===== src/rtl/freq_lock_meter.sv =====
`default_nettype none
// ============================================================================
// Module   : freq_lock_meter
// Purpose  : Gated multi-channel zero-crossing frequency meter with lock
//            detection of every channel against channel 0.
// Revision : 1.0  initial release
// ============================================================================
module freq_lock_meter #(
   parameter int DATA_WIDTH  = 14,
   parameter int CHANNELS    = 2,
   parameter int COUNT_WIDTH = 32,
   parameter int GATE_CYCLES = 1000000,
   parameter int HYST        = 64,
   parameter int LOCK_TOL    = 2,
   parameter int LOCK_GATES  = 4
) (
   input  logic                            clock,
   input  logic                            Reset,
   input  logic                            enable,
   input  logic [CHANNELS*DATA_WIDTH-1:0]  sample_in,
   output logic [CHANNELS*COUNT_WIDTH-1:0] freq_count,
   output logic                            count_valid,
   output logic [CHANNELS-1:0]             overflow,
   output logic                            locked,
   output logic                            lock_lost
);

   localparam int c_gate_w   = $clog2(GATE_CYCLES);
   localparam int c_streak_w = $clog2(LOCK_GATES + 1);

   localparam logic [c_gate_w-1:0]          c_gate_last   = c_gate_w'(GATE_CYCLES - 1);
   localparam logic [c_streak_w-1:0]        c_streak_full = c_streak_w'(LOCK_GATES);
   localparam logic [COUNT_WIDTH-1:0]       c_cnt_max     = '1;
   localparam logic [COUNT_WIDTH:0]         c_tol         = (COUNT_WIDTH+1)'(LOCK_TOL);
   localparam logic signed [DATA_WIDTH-1:0] c_pos_th      = DATA_WIDTH'(HYST);
   localparam logic signed [DATA_WIDTH-1:0] c_neg_th      = DATA_WIDTH'(-HYST);

   typedef enum logic [1:0] {
      S_IDLE    = 2'd0,
      S_ARM     = 2'd1,
      S_MEASURE = 2'd2
   } state_t;

   state_t                                  r_state;
   logic [CHANNELS*DATA_WIDTH-1:0]          r_sample;
   logic [c_gate_w-1:0]                     r_gate_cnt;
   logic [c_streak_w-1:0]                   r_streak;
   logic [CHANNELS-1:0]                     r_arm;
   logic [CHANNELS-1:0]                     r_ovf;
   logic [CHANNELS-1:0][COUNT_WIDTH-1:0]    r_acc;

   logic [CHANNELS-1:0]                     w_arm_nxt;
   logic [CHANNELS-1:0]                     w_ovf_nxt;
   logic [CHANNELS-1:0]                     w_match;
   logic [CHANNELS-1:0][COUNT_WIDTH-1:0]    w_acc_nxt;
   logic                                    w_gate_end;
   logic                                    w_pass;
   logic [c_streak_w-1:0]                   w_streak_nxt;

   generate
      for (genvar i = 0; i < CHANNELS; i++) begin : g_ch
         logic signed [DATA_WIDTH-1:0] w_smp;
         logic                         w_low;
         logic                         w_high;
         logic                         w_cross;

         assign w_smp   = r_sample[i*DATA_WIDTH +: DATA_WIDTH];
         assign w_low   = (w_smp <= c_neg_th);
         assign w_high  = (w_smp >= c_pos_th);
         assign w_cross = r_arm[i] & w_high;

         // Between the thresholds the arm flag simply holds.
         assign w_arm_nxt[i] = w_low | (r_arm[i] & ~w_high);
         assign w_ovf_nxt[i] = r_ovf[i] | (w_cross & (r_acc[i] == c_cnt_max));
         assign w_acc_nxt[i] = (w_cross && (r_acc[i] != c_cnt_max))
                               ? r_acc[i] + COUNT_WIDTH'(1) : r_acc[i];

         if (i == 0) begin : g_ref
            assign w_match[i] = 1'b1;
         end else begin : g_cmp
            logic [COUNT_WIDTH:0] w_diff;
            logic [COUNT_WIDTH:0] w_abs;
            assign w_diff     = {1'b0, w_acc_nxt[i]} - {1'b0, w_acc_nxt[0]};
            assign w_abs      = w_diff[COUNT_WIDTH] ? -w_diff : w_diff;
            assign w_match[i] = (w_abs <= c_tol);
         end
      end
   endgenerate

   assign w_gate_end   = (r_gate_cnt == c_gate_last);
   assign w_pass       = (&w_match) & ~(|w_ovf_nxt);
   assign w_streak_nxt = (r_streak == c_streak_full) ? r_streak : r_streak + c_streak_w'(1);

   always_ff @(posedge clock or negedge Reset) begin
      if (!Reset) begin
         r_state     <= S_IDLE;
         r_sample    <= '0;
         r_gate_cnt  <= '0;
         r_streak    <= '0;
         r_arm       <= '0;
         r_ovf       <= '0;
         r_acc       <= '0;
         freq_count  <= '0;
         overflow    <= '0;
         count_valid <= 1'b0;
         locked      <= 1'b0;
         lock_lost   <= 1'b0;
      end else begin
         r_sample    <= sample_in;
         count_valid <= 1'b0;
         lock_lost   <= 1'b0;
         case (r_state)
            S_IDLE: begin
               if (enable) r_state <= S_ARM;
            end
            S_ARM: begin
               r_arm      <= '0;
               r_ovf      <= '0;
               r_acc      <= '0;
               r_gate_cnt <= '0;
               r_state    <= S_MEASURE;
            end
            S_MEASURE: begin
               if (!enable) begin
                  r_state  <= S_IDLE;
                  r_streak <= '0;
                  locked   <= 1'b0;
               end else begin
                  r_arm <= w_arm_nxt;
                  if (w_gate_end) begin
                     // Publish includes the terminal-cycle crossing; next gate starts at once.
                     freq_count  <= w_acc_nxt;
                     overflow    <= w_ovf_nxt;
                     count_valid <= 1'b1;
                     r_acc       <= '0;
                     r_ovf       <= '0;
                     r_gate_cnt  <= '0;
                     if (w_pass) begin
                        r_streak <= w_streak_nxt;
                        if (w_streak_nxt == c_streak_full) locked <= 1'b1;
                     end else begin
                        r_streak  <= '0;
                        locked    <= 1'b0;
                        lock_lost <= locked;
                     end
                  end else begin
                     r_acc      <= w_acc_nxt;
                     r_ovf      <= w_ovf_nxt;
                     r_gate_cnt <= r_gate_cnt + c_gate_w'(1);
                  end
               end
            end
            default: r_state <= S_IDLE;
         endcase
      end
   end

endmodule
`default_nettype wire


===== config.mk =====
export PLATFORM = ihp-sg13g2
export DESIGN_NAME = freq_lock_meter
export DESIGN_NICKNAME = d
export VERILOG_FILES = /design/src/rtl/freq_lock_meter.sv
export SDC_FILE = /design/constraint.sdc
export NUM_CORES = 1
export LEC_CHECK = 0
export BUFFER_PORTS_ARGS = -buffer_cell sg13g2_buf_4
export CAP_MARGIN = 20
export CORE_UTILIZATION = 59
export DETAILED_ROUTE_END_ITERATION = 10
export PLACE_DENSITY = 0.87
export RECOVER_POWER = 25
export REMOVE_ABC_BUFFERS = 1
export SLEW_MARGIN = 0
export SYNTH_ARGS = -nofsm -noshare
export SYNTH_HDL_FRONTEND = slang
export SYNTH_SLANG_ARGS = --single-unit

===== constraint.sdc =====
create_clock -name clock -period 4.4 [get_ports clock]
set_clock_uncertainty 0.15 [all_clocks]
set_input_delay 0.66 -clock clock [delete_from_list [all_inputs] [get_ports clock]]
set_output_delay 0.66 -clock clock [all_outputs]
set_load 0.03 [all_outputs]

Word level (Yosys, flattened, before mapping). Cells that the tools add are included.

Register bits: 190. Output and inout port bits: 69.

Add/sub/neg operators: 6. Magnitude comparators: 5. Equal/unequal tests: 14. Mux-type cells: 32. Bitwise logic cells: 14. Reduce and logical (&&, ||, !) cells: 10.

Operators with widths (count): $mux 64 (2); $pmux 64 s2 (1); $add 32x1->32 const B (2); $eq 32x32->1 const B (2); $mux 32 (2); $ne 32x32->1 const B (2); $mux 20 (2); $pmux 20 s2 (1); $le 33x2->1 const B (1); $mux 33 (1); $neg 33->33 (1); $sub 32x32->33 (1); $ge 14x8->1 const B (2); $le 14x7->1 const B (2); $add 20x1->20 const B (1); $eq 20x20->1 const B (1); $mux 3 (4); $mux 1 (11); $mux 2 (5); $pmux 2 s2 (2); $and 1x1->1 (7); $eq 3x3->1 const B (2); $ne 2x2->1 const B (3); $pmux 2 s3 (1); 13 further kinds (22).

Longest topological paths before layout. Gate-level depths: netlist (run 1).

Depth in word-level cells: 13. Mapped depth: 33. Gate-level depth less buffers: 19.

Least setup slack after synthesis (run 1). No wires, ideal clock.

Kind: reg-to-reg. Start: register r_acc[0] in the netlist's numbering. End: register r_streak[0]. Data arrival time: 3489 ps. Data required time: 4133 ps. Setup slack: 645 ps. Cell stages (with the launch flop): 34. Buffers on the path: 14. Period minus slack after synthesis: 3755 ps. Cells stage by stage: dfrbpq_1 -> buf_8 -> and4_1 -> buf_2 -> and4_1 -> buf_4 -> nand3_1 -> buf_4 -> buf_4 -> nand4_1 -> buf_2 -> and3_1 -> buf_2 -> nor3_1 -> nand2b_1 -> a221oi_1 -> buf_4 -> a21oi_1 -> or3_1 -> buf_1 -> a22oi_1 -> buf_2 -> and3_1 -> buf_8 -> and3_2 -> buf_8 -> and4_1 -> buf_2 -> a221oi_1 -> nor4_2 -> nand4_1 -> buf_4 -> nor4_2 -> a21o_1.

Longest elaborated chain between the ends: 11.

RTL lines: start, declared (line 50) `logic [CHANNELS-1:0][COUNT_WIDTH-1:0] r_acc;`; start signal, assigned (line 147) `r_acc <= w_acc_nxt;`; parallel branches: the longest is 7 deep, another holds $sub 32x32->33; $and 1x1->1 (*) (line 91) `assign w_pass = (&w_match) & ~(|w_ovf_nxt);`; $mux 3 (*) (line 138) `if (w_pass) begin`; $mux 3 (*) (line 130) `if (w_gate_end) begin`; $mux 3 (*) (line 124) `if (!enable) begin`; end signal, assigned (line 139) `r_streak <= w_streak_nxt;`; end, declared (line 47) `logic [c_streak_w-1:0] r_streak;`.

Every way passes the cells marked *. The select of a mux whose other input is x is not followed. A chain may end at the register's enable or synchronous reset.

Final worst setup path (run 1).
Start: register r_acc[34] in the netlist's numbering. End: register r_streak[0].

Same word-level chain as after synthesis.

==> out/summary.txt, run 1 <==
Dpl hpwl: 47.18 mm
Maximum clock frequency: 233.1 MHz
Max incr delay on CP: 470 ps
Critical path peak fanout: 7
Ports: 100
Multiplexer area fraction after synthesis: 0.01539
GR Util All Layers: 0.1270
Hold path startpoint: freq_count[12]
Design Area, Final: 29,460 µm²
Total wire length: 61.76 mm
CTS Hold Buffers Added: 0
Most used DFF post-synth: dfrbpq_1
FF-to-FF Start: r_acc[34]
Initial antenna violation count: 0
Initial Utilization: 0.5996
Max Cap Viol: 0
Vert. Die Dim: 249.8 µm
Power per Cell Area: 196.8 nW/µm²
Layout cell share with drive strength beyond 1: 0.09562
Most frequent cells in the layout: buf_1 (252), o21ai_1 (241), nand2_1 (204), dfrbpq_1 (190), nor2_1 (137)
Routed Antenna Nets: 0
Slew HR: 0.8002
Crit path DAT: 4400 ps
Tap Count: 0
Commonest non-fill, non-tap cell in the layout: buf_1
Slew Limit Fails: 0
Main combinational cell family by area after synthesis: simple AND/OR/NAND/NOR gates
GPL Wtd Cong: 0.5446
Worst path slowest cell: nor4_1
Number of global-route vias before repair: 14,500
Synth Register Bits: 190
Syn Inst Count: 1,997
Sequential share of power: 0.420
Critical-path cell list: nand3_1 > buf_1 > nor2_2 > nand2_2 > nor4_1 > nor2_2 > a22oi_1 > a221oi_1 > buf_2 > nand3_1 > nand3b_1 > o21ai_1 > buf_2 > o21ai_1 > and2_1 > buf_2 > buf_1 > nor3_1 > a221oi_1 > nor4_2 > nand4_1 > buf_4 > nor4_2 > a21o_1
Slew @ Worst Pin: 501.0 ps
Setup CP Type: reg -> reg
Fin. Hold Viols: 0
Largest net degree at the start of global routing: 17
Post-synthesis simple-gate area fraction: 0.2845
Top cell type by total area after synthesis: dfrbpq_1
Reg2reg path depth: 24
Depth of the CTS H-tree: 5
TritonCTS clock tree: built
Via count: 15,600
Compound-gate portion of the synthesized area: 0.1815
Syn Area/Cell: 13.64 µm²
Final count of negative-setup-slack endpoints: 0
Sequential-to-total area share from yosys stat: 0.3418
Sink of the worst hold path: freq_count[12]
Die area: 62,420 µm²
Violated checks: fanout limit
NumNets Final: 2,175
Util after Layout: 0.6487
Sw Share: 0.2861
Max-fanout violation count: 1
Post-route minimum period: 4289 ps
R2R setup slack: 110 ps
Multi-input gate area: 14,690 µm²
Clock power frac: 0.284
Total power draw: 0.005798 W
Dominant cells by area after synthesis: dfrbpq_1 (34%), o21ai_1 (8.0%), nand2_1 (5.5%)
Synthesis Warnings: 1
XOR/XNOR share of the synthesized area: 0.05384
CP most frequent cell: buf_2
Fillcell total: 2,246
Placed Area: 27,290 µm²
Root Buffer: buf_8
Reg-to-reg endpoint: r_streak[0]
Register cell area after layout: 9308 µm²
Leakage power: 1188 nW
Global-route wire length before repair: 95.88 mm
Mapped cell area: 27,230 µm²
Status: finished, violations left
Drt first pass iters: 5
Antenna cell count: 0
Die W: 249.8 µm
Core region area: 45,420 µm²
Bufs on Longest Clock Path: 3
Internal power: 0.004139 W
Comb power frac: 0.296
Top cell type's share of synthesized area: 0.3418
Vias per inst: 7.276
VDD IR max: 0.005669 V
Setup crit start kind: register
Num Clock Sinks: 190
GRT overflow: 0
Syn-to-layout area delta: 8.202%
CTS Buf Count: 49
Clock transition at path regs: 30 ps
Worst EP required: 4510 ps
Final cycle utilization of the critical path: 0.9748
Worst setup margin: 110.7 ps
CP Capture Type: register
Number of buffers added on ports: 99
Placement Setup Slack: -162.2 ps
Hold WC Path Type: reg -> reg
P_sw: 0.001659 W
Iteration-0 DRC Markers: 1,686
Row count: 56
Distinct cells, synth: 37
Worst skew pair latency: 380 ps
Wirelength per Cell: 28.81 µm
Hold depth: 2
Drt drc: 0
## per-layer routing
metal	vias to the layer above	global-route usage	routed length, µm
Metal3	1171	0.1979	26750
Metal5	-	0.0008395	342
Metal1	7326	-	-
Metal4	35	0.01085	6868
Metal2	7067	0.3103	27800
## Yosys cell counts (11+ instances only)
cell,count
xor2_1,30
nand3_1,89
buf_1,138
buf_4,49
nor3_1,72
inv_1,73
and2_1,51
o21ai_1,241
nor2_1,141
nand4_1,58
nor2b_1,11
mux2_1,22
a22oi_1,40
or2_1,25
nor4_1,36
buf_8,22
nand2_1,207
nand2b_1,27
a21o_1,46
nor4_2,12
or4_1,15
dfrbpq_1,190
and4_1,18
and3_1,28
a221oi_1,49
buf_2,74
a21oi_1,110
nand3b_1,16
xnor2_1,71
or3_1,15
## state kept, by name, indices dropped and copies added (netlist names), 2 cells and up
name and flops:
freq_count 64, overflow 2, r_acc 64, r_arm 2, r_gate_cnt 20, r_ovf 2
r_sample 28, r_state 2, r_streak 3
## power groups by stage
stage	combinational, W	clock (W)	sequential, W
CTS	0.00158	0.00165	0.00244
floorplan	0.00106	0	0.00247
finish	0.00172	0.00165	0.00244
global route	0.00185	0.00173	0.00244
global placement	0.00150	0	0.00245
detailed placement	0.00156	0	0.00245
## worst max path at each step
stage                    from           to  slack [ps]  cells after the start
floorplan           r_acc[21]  r_streak[0]        -230                     18
global placement    r_acc[60]  r_streak[0]         -60                     21
detailed placement  r_acc[60]  r_streak[0]        -160                     21
CTS                  r_acc[2]  r_streak[0]          90                     23
global route        r_acc[49]  r_streak[0]         -60                     28
finish              r_acc[34]  r_streak[0]         110                     24
## area by class of cell
type,instances,share of cell area
Sequential cell,190,0.3159
Clock inverter,2,0.0003695
Inverter,73,0.01349
Multi-Input combinational cell,1450,0.4985
Clock buffer,49,0.05105
Timing Repair Buffer,380,0.1207
## critical path: cells and delay by family, from the launching register on
family / cells / cell delay, ps
AND/OR/NAND/NOR: 12 / 2220
flip-flops: 1 / 260
AO/OA/AOI/OAI: 6 / 760
buffers and inverters: 6 / 770
## what timing repair did
action	CTS	global route
setup buffers	6	60
pin swaps	3	38
resized for setup	0	36
endpoints found under the setup margin	4	5
## metrics by stage
stage	TNS (ps)	instances	hold WS, ps
after detailed placement	-334.8	2027	128.5
after global placement	-59.69	2027	123.5
final	0	2144	131.6
after CTS	0	2084	137.6
after floorplan	-651.5	1713	110.9
after global routing	-59.53	2144	146.6
## logic make-up (layout without fill, tap and decap cells)
| group | Yosys count | count (layout) |
|---|---|---|
| AND/OR/NAND/NOR | 838 | 838 |
| flip-flops | 190 | 190 |
| buffers and inverters | 357 | 504 |
| multiplexers | 23 | 23 |
| XOR/XNOR | 101 | 101 |
| AO/OA/AOI/OAI | 488 | 488 |
Note: power is estimated with default switching activity, not from simulation.
==> inputs of run 2 (changes only) <==
Settings changed: BUFFER_PORTS_ARGS -buffer_cell sg13g2_buf_4 to -buffer_cell sg13g2_buf_2, CORE_UTILIZATION 59 to 46, PLACE_DENSITY 0.87 to 0.72.
==> out/summary.txt, run 2 (same netlist as run 1, synthesis figures left out) <==
Status: finished, violations left (unchanged)
Violated checks: fanout limit (unchanged)
Drt drc: 0 (unchanged)
Hold WC Path Type: reg -> reg (unchanged)
Sw Share: 0.2827 (was 0.2861)
Setup crit start kind: register (unchanged)
Initial Utilization: 0.4708 (was 0.5996)
Row count: 63 (was 56)
Worst setup margin: 165.9 ps (was 110.7 ps)
Global-route wire length before repair: 94.24 mm (was 95.88 mm)
Slew HR: 0.8187 (was 0.8002)
Largest registers: freq_count: 64 flops, r_acc: 64 flops, r_sample: 28 flops (unchanged)
Placement Setup Slack: -123.9 ps (was -162.2 ps)
Slew Limit Fails: 0 (unchanged)
GRT overflow: 0 (unchanged)
Initial antenna violation count: 0 (unchanged)
Layout cell share with drive strength beyond 1: 0.1157 (was 0.09562)
Clock transition at path regs: 30 ps (about the same)
Clock power frac: 0.287 (was 0.284)
CP Capture Type: register (unchanged)
Setup TNS: 0 ps (unchanged)
Total wire length: 62.01 mm (was 61.76 mm)
Largest net degree at the start of global routing: 17 (unchanged)
Syn-to-layout area delta: 7.403% (was 8.202%)
Power per Cell Area: 196.4 nW/µm² (was 196.8 nW/µm²)
Maximum clock frequency: 236.2 MHz (was 233.1 MHz)
Register cell area after layout: 9310 µm² (was 9308 µm²)
Multi-input gate area: 14,740 µm² (was 14,690 µm²)
Post-route minimum period: 4234 ps (was 4289 ps)
Fillcell total: 3,418 (was 2,246)
Dpl hpwl: 48.47 mm (was 47.18 mm)
Die W: 278.3 µm (was 249.8 µm)
Commonest non-fill, non-tap cell in the layout: buf_1 (unchanged)
P_sw: 0.001624 W (was 0.001659 W)
Bufs on Longest Clock Path: 3 (unchanged)
GPL Wtd Cong: 0.5635 (was 0.5446)
Worst EP required: 4500 ps (was 4510 ps)
Drt first pass iters: 6 (was 5)
CTS Buf Count: 49 (unchanged)
Crit path DAT: 4340 ps (was 4400 ps)
Critical path peak fanout: 8 (was 7)
Setup CP Type: reg -> reg (unchanged)
Comb power frac: 0.290 (was 0.296)
Most frequent cells in the layout: buf_1 (264), o21ai_1 (241), nand2_1 (205), dfrbpq_1 (189), nor2_1 (136) (was buf_1 (252), o21ai_1 (241), nand2_1 (204), dfrbpq_1 (190), nor2_1 (137))
Vert. Die Dim: 278.3 µm (was 249.8 µm)
Number of buffers added on ports: 99 (unchanged)
Sequential share of power: 0.423 (was 0.420)
VDD IR max: 0.004383 V (was 0.005669 V)
GR Util All Layers: 0.1010 (was 0.1270)
Root Buffer: buf_8 (unchanged)
Final count of negative-setup-slack endpoints: 0 (unchanged)
Via count: 15,090 (was 15,600)
Hold Slack: 128.9 ps (was 131.6 ps)
Leakage power: 1930 nW (was 1188 nW)
Routed Antenna Nets: 0 (unchanged)
Number of global-route vias before repair: 14,370 (was 14,500)
TritonCTS clock tree: built (unchanged)
Tap Count: 0 (unchanged)
NumNets Final: 2,200 (was 2,175)
Depth of the CTS H-tree: 5 (unchanged)
CTS Hold Buffers Added: 0 (unchanged)
Antenna cell count: 0 (unchanged)
Core region area: 57,840 µm² (was 45,420 µm²)
Fin. Hold Viols: 0 (unchanged)
Die area: 77,450 µm² (was 62,420 µm²)
Num Clock Sinks: 190 (unchanged)
Max Cap Viol: 0 (unchanged)
Max-fanout violation count: 1 (unchanged)
Vias per inst: 6.958 (was 7.276)
Ports: 100 (unchanged)
Iteration-0 DRC Markers: 1,178 (was 1,686)
Final cycle utilization of the critical path: 0.9623 (was 0.9748)
Internal power: 0.004119 W (was 0.004139 W)
Slew @ Worst Pin: 454.5 ps (was 501.0 ps)
Wirelength per Cell: 28.59 µm (was 28.81 µm)
Worst skew pair latency: 390 ps (was 380 ps)
[run 2: changes by cell type in the layout (fill, tap and decap cells not counted), moves of 4 or more]
cell	before	now
buf_2	24	126
buf_4	76	14
dlygate4sd2_1	28	0
buf_1	252	264
nor4_1	32	28
nor4_2	16	20
[run 2: routing by layer]
metal   up-vias  track usage  routed length [µm]
Metal5        -            0                 139
Metal1     7390            -                   -
Metal4       22     0.006668                4479
Metal2     6911       0.2371               29190
Metal3      768       0.1673               28200
[run 2: path summary, 6_finish.rpt]
path	from	to	slack, ps	cells past startpoint
worst max-delay path	r_acc[43]	r_streak[0]	170	25
worst max register to register	r_acc[43]	r_streak[0]	170	25
min in group asynchronous	Reset	freq_count[63]	490	1
worst min-delay path	freq_count[50]	freq_count[50]	130	2
worst min register to register	freq_count[50]	freq_count[50]	130	2
max in group asynchronous	Reset	freq_count[11]	2440	6
[run 2: per-stage QoR]
stage	area [µm²]	total power [W]	cells	util
CTS	28530	0.005698	2109	0.4933
finish	29250	0.005745	2169	0.5056
global placement	27000	0.004007	2056	0.4668
global route	29250	0.005978	2169	0.5056
detailed placement	27000	0.004045	2056	0.4668
floorplan	24280	0.003532	1713	-
[run 2: layout make-up]
cell class	count	share of cell area
Clock buffer	49	0.05143
Clock inverter	2	0.0003722
Inverter	73	0.01359
Multi-Input combinational cell	1450	0.5039
Sequential cell	190	0.3183
Timing Repair Buffer	405	0.1124
[run 2: worst max-delay path, stage by stage, from the launching register on]
cell      delay, ps
dfrbpq_1        260
nand4_1         210
or4_1           250
or4_1           320
buf_4           150
buf_1            90
nor3_1          190
buf_2           190
nor2_1           50
o21ai_1         170
nand3_1         150
buf_1           110
buf_1            70
nor3_1          100
a221oi_1         60
and4_1          180
and2_1          170
buf_2           150
and3_1          100
nor3_1          110
nand4_1         160
nor4_2          200
nand4_1         150
buf_2           110
nor4_2          140
a21o_1          120
[run 2: power by group through the flow]
stage               Clock (W)  Sequential, W  Combinational [W]
finish                0.00165        0.00243            0.00166
global route          0.00174        0.00244            0.00180
CTS                   0.00166        0.00243            0.00161
detailed placement          0        0.00245            0.00160
global placement            0        0.00245            0.00156
floorplan                   0        0.00247            0.00106
[run 2: what timing repair did]
action	CTS	global route
pin swaps	1	43
setup endpoints to repair	4	5
setup buffers	2	60
resized for setup	0	44
cloned	0	0
==> inputs of run 3 (changes only) <==
Settings changed: CELL_PAD_IN_SITES_DETAIL_PLACEMENT set to 0, CELL_PAD_IN_SITES_GLOBAL_PLACEMENT set to 1, PLACE_DENSITY 0.72 to 0.87, SLEW_MARGIN 0 to unset.
==> out/summary.txt, run 3 (same netlist as run 1, synthesis figures left out) <==
Clock transition at path regs: 30 ps (about the same)
Max-fanout violation count: 1 (unchanged)
Hold WC Path Type: reg -> reg (unchanged)
Crit path from: r_acc[54] (was r_acc[43])
NumNets Final: 2,232 (was 2,200)
GRT overflow: 0 (unchanged)
Vias per inst: 6.897 (was 6.958)
Crit path DAT: 4350 ps (was 4340 ps)
Initial Utilization: 0.4708 (unchanged)
Violated checks: fanout limit (unchanged)
Slew HR: 0.8188 (was 0.8187)
FF-to-FF Start: r_acc[54] (was r_acc[43])
Drt first pass iters: 5 (was 6)
DRT Metal2 WL: 30.16 mm (was 29.19 mm)
Die area: 77,450 µm² (unchanged)
CTS Hold Buffers Added: 0 (unchanged)
Metal2 global-route usage: 0.2447 (was 0.2371)
CP Capture Type: register (unchanged)
GRT busiest layer: Metal2 (unchanged)
Final count of negative-setup-slack endpoints: 0 (unchanged)
Critical path's top delay family: simple AND/OR/NAND/NOR gates (unchanged)
Setup CP Type: reg -> reg (unchanged)
Core region area: 57,840 µm² (unchanged)
Layout cell share with drive strength beyond 1: 0.1086 (was 0.1157)
Slew Limit Fails: 0 (unchanged)
Global-route Metal4 utilization: 0.003890 (was 0.006668)
R2R setup slack: 160 ps (was 170 ps)
Tap Count: 0 (unchanged)
Crit path buffers/inverters: 8 (was 7)
Total wire length: 62.70 mm (was 62.01 mm)
CTS Buf Count: 49 (unchanged)
Design Area, Final: 29,410 µm² (was 29,250 µm²)
Metal3 Routed Length: 28.92 mm (was 28.20 mm)
Num Clock Sinks: 190 (unchanged)
Hold Slack: 128.4 ps (was 128.9 ps)
Initial antenna violation count: 0 (unchanged)
Fin. Hold Viols: 0 (unchanged)
Row count: 63 (unchanged)
Max Cap Viol: 0 (unchanged)
Depth of the CTS H-tree: 5 (unchanged)
Wirelength per Cell: 28.48 µm (was 28.59 µm)
Via count: 15,180 (was 15,090)
Reg-to-reg endpoint: r_streak[0] (unchanged)
Reg2reg path depth: 27 (was 25)
GPL Wtd Cong: 0.5298 (was 0.5635)
Routed Antenna Nets: 0 (unchanged)
Largest net degree at the start of global routing: 17 (unchanged)
Leakage power: 1920 nW (was 1930 nW)
Bufs on Longest Clock Path: 3 (unchanged)
Most frequent cells in the layout: buf_1 (310), o21ai_1 (241), nand2_1 (203), dfrbpq_1 (185), nor2_1 (138) (was buf_1 (264), o21ai_1 (241), nand2_1 (205), dfrbpq_1 (189), nor2_1 (136))
Number of global-route vias before repair: 14,620 (was 14,370)
Critical path endpoint: r_streak[0] (unchanged)
Root Buffer: buf_8 (unchanged)
Slew @ Worst Pin: 454.5 ps (about the same)
VDD IR max: 0.005029 V (was 0.004383 V)
Power per Cell Area: 197.6 nW/µm² (was 196.4 nW/µm²)
Ports: 100 (unchanged)
Antenna cell count: 0 (unchanged)
GR Util All Layers: 0.1034 (was 0.1010)
Number of buffers added on ports: 99 (unchanged)
Drt drc: 0 (unchanged)
TritonCTS clock tree: built (unchanged)
Status: finished, violations left (unchanged)
Metal3 Resource Use GR: 0.1715 (was 0.1673)
Fillcell total: 3,441 (was 3,418)
Cell count along the critical path: 27 (was 25)
DR WL Metal4: 3.519 mm (was 4.479 mm)
Die W: 278.3 µm (unchanged)
Global-route wire length before repair: 96.06 mm (was 94.24 mm)
Final cycle utilization of the critical path: 0.9631 (was 0.9623)
Setup crit start kind: register (unchanged)
Largest registers: freq_count: 64 flops, r_acc: 64 flops, r_sample: 28 flops (unchanged)
Worst skew pair latency: 380 ps (was 390 ps)
Commonest non-fill, non-tap cell in the layout: buf_1 (unchanged)
Worst EP required: 4510 ps (was 4500 ps)
Iteration-0 DRC Markers: 1,190 (was 1,178)
Dpl hpwl: 49.10 mm (was 48.47 mm)
Placed Area: 27,260 µm² (was 27,000 µm²)
Max incr delay on CP: 320 ps (about the same)
Worst path slowest cell: a221oi_1 (was or4_1)
Maximum clock frequency: 236.0 MHz (was 236.2 MHz)
Syn-to-layout area delta: 8.002% (was 7.403%)
Vert. Die Dim: 278.3 µm (unchanged)
Post-route minimum period: 4238 ps (was 4234 ps)
Critical path peak fanout: 7 (was 8)
## run 3: cell count changes in the layout (fill, tap and decap cells not counted), sizes merged
cell and delta:
buf +32
## run 3: layout make-up
type | count | area (µm²) | area share
clock buffer | 49 | 1504 | 0.05114
clock inverter | 2 | 10.89 | 0.0003702
inverter | 73 | 397.4 | 0.01351
timing repair buffer | 437 | 3473 | 0.1181
multi-input combinational | 1450 | 14710 | 0.5001
sequential | 190 | 9317 | 0.3168
## run 3: how the worst min path moves through the flow
stage              startpoint  cells after the start              to
2_1_floorplan      r_state[1]                      1      r_state[0]
3_3_place_gp   freq_count[49]                      2  freq_count[49]
3_5_place_dp   freq_count[43]                      2  freq_count[43]
4_1_cts        freq_count[43]                      2  freq_count[43]
5_1_grt        freq_count[44]                      2  freq_count[44]
6_report       freq_count[53]                      2  freq_count[53]
## run 3: worst min-delay path, stage by stage, from the launching register on
cell and delay, ps:
dfrbpq_1 170, nand2_1 30, o21ai_1 40
## run 3: where the power goes
group / internal [W] / total, W / switching, W
sequential: 0.00240 / 0.00243 / 0.0000352
combinational: 0.000667 / 0.00171 / 0.00105
clock: 0.00108 / 0.00167 / 0.000582
total: 0.00415 / 0.00581 / 0.00166
## run 3: layer usage
layer   share of wire  vias to the layer above
Metal3           0.46                      595
Metal1              -                     7456
Metal2           0.48                     7117
Metal4          0.056                       12
Metal5         0.0015                        -
## run 3: repair_timing
item	CTS	global route
hold endpoints to repair	0	0
resized for setup	0	40
pin swaps	3	40
setup buffers	3	57
setup endpoints to repair	3	5
## run 3: metrics by stage
stage | power [W] | TNS [ps] | instances | worst slack [ps] | util
final | 0.005811 | 0 | 2201 | 162.5 | 0.5085
after global routing | 0.006043 | -52.76 | 2201 | -37.04 | 0.5085
after CTS | 0.005734 | 0 | 2144 | 9.950 | 0.4978
after detailed placement | 0.004066 | -5.093 | 2090 | -5.093 | 0.4712
after global placement | 0.004035 | 0 | 2090 | 80.62 | 0.4712
after floorplan | 0.003532 | -651.5 | 1713 | -230.1 | -
